`config.mk`:
```
export PLATFORM = ihp-sg13g2
export DESIGN_NAME = sv32_ptw
export DESIGN_NICKNAME = d
export VERILOG_FILES = /design/src/rtl/sv32_ptw.sv
export SDC_FILE = /design/constraint.sdc
export NUM_CORES = 1
export LEC_CHECK = 0
export BUFFER_PORTS_ARGS = -buffer_cell sg13g2_buf_2
export CAP_MARGIN = 10
export CORE_MARGIN = 20
export CORE_UTILIZATION = 40
export CTS_CLUSTER_DIAMETER = 200
export DETAILED_ROUTE_END_ITERATION = 7
export MAX_ROUTING_LAYER = Metal4
export PLACE_DENSITY = 0.73
export RECOVER_POWER = 25
export SLEW_MARGIN = 15
export SYNTH_ARGS = -nofsm -noshare
export SYNTH_HDL_FRONTEND = slang
export SYNTH_SLANG_ARGS = --single-unit
```
`constraint.sdc`:
```
create_clock -name clk_i -period 1.2 [get_ports clk_i]
set_clock_uncertainty 0.1 [all_clocks]
set_input_delay 0.18 -clock clk_i [delete_from_list [all_inputs] [get_ports clk_i]]
set_output_delay 0.18 -clock clk_i [all_outputs]
set_load 0.1 [all_outputs]
```
`src/rtl/sv32_ptw.sv`:
```
// Sv32 two-level page table walker: one walk and one PTE read in flight at a time,
// returning the leaf PTE (4KB or 4MB superpage) or a page fault.
module sv32_ptw #(
   parameter int VPN_WIDTH  = 20,
   parameter int PPN_WIDTH  = 22,
   parameter int PA_WIDTH   = 34,
   parameter int ASID_WIDTH = 16
) (
   input  logic                  clk_i,
   input  logic                  rst_ni,
   input  logic [PPN_WIDTH-1:0]  satp_ppn_i,
   input  logic                  req_valid_i,
   output logic                  req_ready_o,
   input  logic [VPN_WIDTH-1:0]  req_vpn_i,
   input  logic [ASID_WIDTH-1:0] req_asid_i,
   input  logic                  kill_i,
   output logic                  mem_req_valid_o,
   input  logic                  mem_req_ready_i,
   output logic [PA_WIDTH-1:0]   mem_req_pa_o,
   input  logic                  mem_resp_valid_i,
   input  logic [31:0]           mem_resp_pte_i,
   output logic                  resp_valid_o,
   input  logic                  resp_ready_i,
   output logic [VPN_WIDTH-1:0]  resp_vpn_o,
   output logic [ASID_WIDTH-1:0] resp_asid_o,
   output logic [31:0]           resp_pte_o,
   output logic                  resp_is_superpage_o,
   output logic                  resp_page_fault_o
);

   localparam int LVL_W = VPN_WIDTH / 2;

   localparam logic [2:0] S_IDLE    = 3'd0;
   localparam logic [2:0] S_L1_REQ  = 3'd1;
   localparam logic [2:0] S_L1_WAIT = 3'd2;
   localparam logic [2:0] S_L0_REQ  = 3'd3;
   localparam logic [2:0] S_L0_WAIT = 3'd4;
   localparam logic [2:0] S_RESP    = 3'd5;
   localparam logic [2:0] S_DRAIN   = 3'd6;

   logic [2:0]            state_q, state_d;
   logic [VPN_WIDTH-1:0]  vpn_q, vpn_d;
   logic [ASID_WIDTH-1:0] asid_q, asid_d;
   logic [PA_WIDTH-1:0]   pa_q, pa_d;
   logic [31:0]           pte_q, pte_d;
   logic                  super_q, super_d;
   logic                  fault_q, fault_d;

   // PTE decode of the word arriving on the memory response port
   logic pte_v, pte_r, pte_w, pte_x, pte_a;
   logic pte_bad, pte_leaf, at_level1, misaligned, walk_fault, walk_next;

   assign pte_v      = mem_resp_pte_i[0];
   assign pte_r      = mem_resp_pte_i[1];
   assign pte_w      = mem_resp_pte_i[2];
   assign pte_x      = mem_resp_pte_i[3];
   assign pte_a      = mem_resp_pte_i[6];
   assign pte_bad    = !pte_v || (!pte_r && pte_w);
   assign pte_leaf   = pte_r || pte_x;
   assign at_level1  = (state_q == S_L1_WAIT);
   assign misaligned = (mem_resp_pte_i[19:10] != '0);
   assign walk_fault = pte_bad
                     || (pte_leaf && (!pte_a || (at_level1 && misaligned)))
                     || (!pte_leaf && !at_level1);
   assign walk_next  = !pte_bad && !pte_leaf && at_level1;

   always_comb begin
      state_d = state_q;
      vpn_d   = vpn_q;
      asid_d  = asid_q;
      pa_d    = pa_q;
      pte_d   = pte_q;
      super_d = super_q;
      fault_d = fault_q;
      case (state_q)
         S_IDLE: begin
            if (req_valid_i) begin
               vpn_d   = req_vpn_i;
               asid_d  = req_asid_i;
               pa_d    = {satp_ppn_i, req_vpn_i[VPN_WIDTH-1 -: LVL_W], 2'b00};
               state_d = S_L1_REQ;
            end
         end
         S_L1_REQ, S_L0_REQ: begin
            if (kill_i) begin
               state_d = mem_req_ready_i ? S_DRAIN : S_IDLE;
            end else if (mem_req_ready_i) begin
               state_d = (state_q == S_L1_REQ) ? S_L1_WAIT : S_L0_WAIT;
            end
         end
         S_L1_WAIT, S_L0_WAIT: begin
            if (mem_resp_valid_i) begin
               // A kill coinciding with the response has nothing left to drain.
               if (kill_i) begin
                  state_d = S_IDLE;
               end else if (walk_next) begin
                  pa_d    = {mem_resp_pte_i[10 +: PPN_WIDTH], vpn_q[LVL_W-1:0], 2'b00};
                  state_d = S_L0_REQ;
               end else begin
                  pte_d   = walk_fault ? 32'h0 : mem_resp_pte_i;
                  super_d = at_level1 && !walk_fault;
                  fault_d = walk_fault;
                  state_d = S_RESP;
               end
            end else if (kill_i) begin
               state_d = S_DRAIN;
            end
         end
         S_RESP: begin
            if (kill_i || resp_ready_i) state_d = S_IDLE;
         end
         S_DRAIN: begin
            if (mem_resp_valid_i) state_d = S_IDLE;
         end
         default: state_d = S_IDLE;
      endcase
   end

   always_ff @(posedge clk_i or negedge rst_ni) begin
      if (!rst_ni) begin
         state_q <= S_IDLE;
         vpn_q   <= '0;
         asid_q  <= '0;
         pa_q    <= '0;
         pte_q   <= '0;
         super_q <= 1'b0;
         fault_q <= 1'b0;
      end else begin
         state_q <= state_d;
         vpn_q   <= vpn_d;
         asid_q  <= asid_d;
         pa_q    <= pa_d;
         pte_q   <= pte_d;
         super_q <= super_d;
         fault_q <= fault_d;
      end
   end

   assign req_ready_o         = (state_q == S_IDLE);
   assign mem_req_valid_o     = (state_q == S_L1_REQ) || (state_q == S_L0_REQ);
   assign mem_req_pa_o        = pa_q;
   assign resp_valid_o        = (state_q == S_RESP);
   assign resp_vpn_o          = vpn_q;
   assign resp_asid_o         = asid_q;
   assign resp_pte_o          = pte_q;
   assign resp_is_superpage_o = super_q;
   assign resp_page_fault_o   = fault_q;

endmodule
```
==> flow_summary.ini, run 1 <==
[sta]
setup_viol = 70
fmax_ghz = 0.7420
period_share = 1.123
min_period_ns = 1.348
slew_headroom = 0.9015
final-hold-violation-count = 0
worst_pin_slew_ns = 0.2471
setup_ws_ns = -0.1478
drv_fanout = 1
drv_slew = 0
rsz0062_at_grt = true

[logic_synthesis]
synth-warning-count = 1
synth-compound-area-share = 0.07133
synthXorXnorAreaFrac = 0.001704
syn-cell-area_um2 = 8520
synth_comb_area_leader = multiplexers
syn_inst = 353
synth-seq-cells = 105
synth.most_common_cell = dfrbpq_1
synth.avg_cell_area_um2 = 24.14
synth_top_area_share = 0.6037
synth_ff_type = dfrbpq_1
synth_common_cells = 105 x dfrbpq_1, 101 x mux2_1, 36 x a21o_1, 32 x and2_1, 11 x buf_1
yosys.area_share.simple = 0.06857
synth_top_area_cell = dfrbpq_1
yosys-top-cells-area = dfrbpq_1 60%, mux2_1 22%, a21o_1 5.4%
yosysSeqAreaShare = 0.6037
muxShareOfSynthArea = 0.2151
ys_types = 28

[final_layout]
diodes = 0
synthToLayoutAreaGrowth_pct = 56.15
finalNonFillerCells = 721
fin_nets = 813
drive_above_1_share = 0.3828

[clocking]
cts_tree = built
htree_levels = 4
cts.sink_count = 105
clock_latency_ns = 0.29
clkTransAtPathRegs_ns = 0.03
numCtsBuffers = 17
cts_root_buf = buf_8
cts_max_path_buffers = 2

[critical_path]
critPathLaunchType = flip-flop
slowest_stage = and4_2
crit_arrival_ns = 1.42
critPathCaptureType = flip-flop
crit_type = reg -> reg
crit_chain = xor2_1, and4_2, nand4_1, nand2_2, buf_8, buf_16, mux2_1
cpPeakStageDelay_ns = 0.21
worstPathRequired_ns = 1.27
critPathMaxFanout = 8

[power_and_ir_drop]
p_leak_uw = 0.5801
worst_ir_drop_vdd_mv = 13.30
total_power_uw = 21180
p_per_area_nw_per_um2 = 1592

[floorplan]
die_height_um = 186.0
start_util = 0.4189
num_rows = 37
taps = 0
ios = 204
core-area_um2 = 20340
die_x_um = 186.0
dieArea_um2 = 34580

[routing]
viasPerCell = 5.394
postRouteAntennaNets = 0
dr_total_vias = 3889
firstDrtPassIters = 4
wire_per_inst_um = 31.01
drt-initial-drc-count = 190
drc = 0
wl_um = 22360

[placement]
pre_cts_ws_ns = -0.2549
io_buffer_count = 201
place.gp.congestion = 0.6821
hpwl_um = 17660
dpl.cell_count = 627

[run_status]
status = finished with violations
violations = max-fanout violations, negative setup slack

[global_routing]
overflow = 0
grt_pass1_vias = 4360
grt_pass1_wl_um = 32660
grt_use_total = 0.1185
grt_max_degree = 17
antenna_found_initial = 0

[job]
drv_cap = 0

[min_path]
hold_class = in -> reg
registers in the layout, summed over array words and instances (netlist names):
register,flops
resp_pte_o,32
resp_asid_o,16
resp_is_superpage_o,1
mem_req_pa_o,32
state_q,3
resp_page_fault_o,1
resp_vpn_o,20
cells by family after synthesis:
logic type	count (synthesis)
AO/OA/AOI/OAI	51
buffers and inverters	30
XOR/XNOR	1
flip-flops	105
AND/OR/NAND/NOR	64
other	1
multiplexers	101
final timing paths:
kind | from | to | slack (ns) | cells after the start
min in group asynchronous | rst_ni | resp_pte_o[10] | 0.19 | 2
max in group asynchronous | rst_ni | resp_asid_o[7] | 0.44 | 3
max | state_q[2] | mem_req_pa_o[25] | -0.15 | 7
min reg2reg | resp_page_fault_o | resp_page_fault_o | 0.20 | 2
min | mem_resp_pte_i[10] | resp_pte_o[10] | 0.03 | 2
max reg2reg | state_q[2] | mem_req_pa_o[25] | -0.15 | 7
critical path, delay by kind of cell, from the launching register on:
family / cells / cell delay, ns
flops: 1 / 0.19
buf+inv: 2 / 0.19
xor+xnor: 1 / 0.13
simple gates: 3 / 0.46
mux: 1 / 0.16
what timing repair did:
action / 4_1_cts / 5_1_grt
setup endpoints to repair: 106 / 106
gates resized for setup: 25 / 15
hold buffers: 54 / 0
pin swaps: 26 / 11
setup buffers: 18 / 5
endpoints found under the hold margin: 54 / 0
cell usage in the layout (no fill, tap or decap), drive strengths merged:
cell | Yosys | layout
a21o | 36 | 36
a21oi | 6 | 6
a221oi | 1 | 1
a22oi | 2 | 2
and2 | 32 | 32
and4 | 1 | 1
buf | 23 | 329
dfrbpq | 105 | 105
dlygate4sd3 | 0 | 54
inv | 7 | 14
mux2 | 101 | 101
nand2 | 5 | 5
nand2b | 3 | 3
nand3 | 2 | 2
nand4 | 3 | 3
nor2 | 7 | 7
nor2b | 2 | 2
nor3 | 3 | 3
nor4 | 3 | 3
o21ai | 6 | 6
or2 | 2 | 2
or4 | 1 | 1
tielo | 1 | 2
xor2 | 1 | 1
stage by stage:
step / area, um^2 / hold WS (ns) / setup TNS (ns) / util
2_1_floorplan: 8560 / 0.1770 / -27.61 / -
3_3_place_gp: 11210 / 0.1768 / -14.77 / 0.5512
3_5_place_dp: 11210 / 0.1836 / -17.04 / 0.5512
4_1_cts: 13200 / 0.01591 / -7.831 / 0.6490
5_1_grt: 13310 / 0.02084 / -13.44 / 0.6541
6_report: 13310 / 0.03147 / -8.159 / 0.6541
where the power goes:
group / internal [uW] / total [uW] / switching, uW
clock network: 2010 / 3010 / 1000
logic: 3490 / 10700 / 7170
registers: 6930 / 7500 / 570
total: 12400 / 21200 / 8740
metal layers:
| metal | wire length [um] | track usage | vias to the layer above | part of all wire |
|---|---|---|---|---|
| Metal1 | - | - | 2062 | - |
| Metal4 | 302 | 0.002226 | 0 | 0.014 |
| Metal3 | 8603 | 0.1201 | 38 | 0.38 |
| Metal5 | 0 | - | - | 0 |
| Metal2 | 13450 | 0.2328 | 1789 | 0.60 |
area by class of cell:
cell class	instances	area, um^2
clock buffer	17	749.3
clock inverter	7	38.10
fill	918	7036
inverter	7	39.92
multi-input combinational	217	3075
sequential	105	5146
tie	2	14.52
timing repair buffer	366	4242
No activity file was read; power rests on OpenSTA's default activity.
==> run 2, diff against run 1 <==
SETUP_SLACK_MARGIN = 0.3   (was default)
==> run 2 against run 1 <==
  * Worst hold slack improved by 0.044 ns
  * Worst setup slack got worse by 0.051 ns
  * Clock power is 6% higher
  * First-iteration DRC count rose by 89%
  * Final area increased by 35%
  * Wire length is 46% higher
  * Core utilization rose by 23 points
  * Sequential share of layout area shrank 8.9 points
  * Non-clock buffer count rose by 90
  * The run still ends with max-fanout violations, negative setup slack unresolved
==> flow_summary.ini, run 2 (synthesis results as in run 1) <==
[min_path]
min_to = resp_pte_o[13]
min-delay-start = mem_resp_pte_i[13]
hold_class = in -> reg
holdPathStages = 3

[sta]
rsz0062_at_grt = true
final-hold-violation-count = 0
min_period_ns = 1.399
worst_pin_slew_ns = 0.2770
drv_slew = 0
slew_headroom = 0.8895
fmax_ghz = 0.7147
period_share = 1.166
drv_fanout = 1
setup_ws_ns = -0.1993
setup_viol = 107
setup_tns_ns = -12.69

[clocking]
cts_tree = built
numCtsBuffers = 17
clkTransAtPathRegs_ns = 0.03
cts_root_buf = buf_8
htree_levels = 4
clock_latency_ns = 0.29
cts_max_path_buffers = 2
cts.sink_count = 105

[floorplan]
taps = 0
core-area_um2 = 20340
dieArea_um2 = 34580
start_util = 0.4189
num_rows = 37
ios = 204
die_x_um = 186.0
die_height_um = 186.0

[final_layout]
final_cell_mix = 147 x buf_1, 113 x buf_16, 109 x buf_2
mostFrequentLayoutCell = buf_1
diodes = 0
n_fill_cell = 479
synthToLayoutAreaGrowth_pct = 110.1
ff_latch_area_um2 = 5327
drive_above_1_share = 0.4804
finalNonFillerCells = 818
final_core_util = 0.8800
multiInputGateArea_um2 = 3084
fin_nets = 903

[run_status]
violations = max-fanout violations, negative setup slack
status = finished with violations

[critical_path]
crit_arrival_ns = 1.12
cpPeakStageDelay_ns = 0.19
critPathLaunchType = flip-flop
crit_buf_inv = 5
crit_type = reg -> out
regToRegEndpoint = resp_pte_o[22]
critPathMaxFanout = 7
reg2reg_slack_ns = -0.20
crit_chain = buf_2, buf_8, buf_8, nand2b_2, buf_2, nor2_2, buf_16
r2r_cells = 8
slowest_stage = dfrbpq_2
r2r_start = state_q[1]
critPathCaptureType = output port
critical-path-top-delay-family = buffers and inverters
worstPathRequired_ns = 0.92

[routing]
viasPerCell = 5.881
firstDrtPassIters = 4
wire_per_inst_um = 39.81
drt-initial-drc-count = 359
drc = 0
postRouteAntennaNets = 0
dr_total_vias = 4811
wl_um = 32570

[global_routing]
grt_max_degree = 17
grt_use_total = 0.1461
overflow = 0
grt_pass1_vias = 4711
antenna_found_initial = 0
grt_pass1_wl_um = 39080

[placement]
dpl.cell_count = 642
io_buffer_count = 201
hpwl_um = 17340
pre_cts_ws_ns = -0.2794
place.gp.congestion = 0.6746

[power_and_ir_drop]
p_per_area_nw_per_um2 = 1596
p_leak_uw = 0.4576
worst_ir_drop_vdd_mv = 10.95
total_power_uw = 28560

[job]
drv_cap = 0
==> run 2: cell count changes in the layout (fill, tap and decap cells not counted), moves of 29 or more <==
| cell | change |
|---|---|
| dfrbpq_2 | +100 |
| buf_16 | +90 |
| buf_8 | +29 |
| buf_1 | +82 |
| dfrbpq_1 | -100 |
| buf_2 | -102 |
==> run 2: metrics by stage <==
| stage | hold slack (ns) | area (um^2) |
|---|---|---|
| 2_1_floorplan | 0.1770 | 8613 |
| 3_3_place_gp | 0.1784 | 11380 |
| 3_5_place_dp | 0.1899 | 11380 |
| 4_1_cts | 0.03625 | 16300 |
| 5_1_grt | 0.05169 | 17900 |
| 6_report | 0.07581 | 17900 |
==> run 2: power by group <==
part           internal [uW]  total [uW]  switching, uW
Clock                   2080        3200           1120
Sequential              7230        8580           1350
Combinational           8700       16800           8090
==> run 2: final cells by class <==
type / instances / share of cell area
flip-flops and latches: 105 / 0.2976
inverters: 7 / 0.002230
clock inverters: 7 / 0.002129
multi-input cells: 217 / 0.1723
repair buffers: 456 / 0.4802
clock buffers: 24 / 0.04470
tie cells: 2 / 0.0008109
==> run 2: tightest hold or removal path, delay by kind of cell <==
family | cells | cell delay [ns]
compound gates | 1 | 0.11
buf+inv | 2 | 0.14
==> run 2: how the worst max path moves through the flow <==
stage / start / endpoint / cells past startpoint
after floorplan: state_q[0] / mem_req_pa_o[10] / 7
after global placement: mem_resp_pte_i[18] / resp_pte_o[18] / 8
after detailed placement: mem_resp_pte_i[18] / resp_pte_o[17] / 8
after CTS: state_q[1] / resp_valid_o / 6
after global routing: state_q[2] / mem_req_pa_o[4] / 9
final: state_q[1] / resp_valid_o / 7
==> run 2: timing repair <==
action                     4_1_cts  5_1_grt
setup endpoints to repair      210      210
pin swaps                       24       11
resized for setup              390       73
setup buffers                   41       51
hold endpoints to repair        53        0
cloned                           0        0
hold buffers                    53        0
==> run 2: layer usage <==
layer   GRT usage  wire, um  up-vias  share of wire
Metal1          -         -     2253              -
Metal2     0.3080     19210     2388           0.59
Metal3     0.1326     11330      170           0.35
Metal4   0.001571      2031        0          0.062
Metal5          -         0        -              0
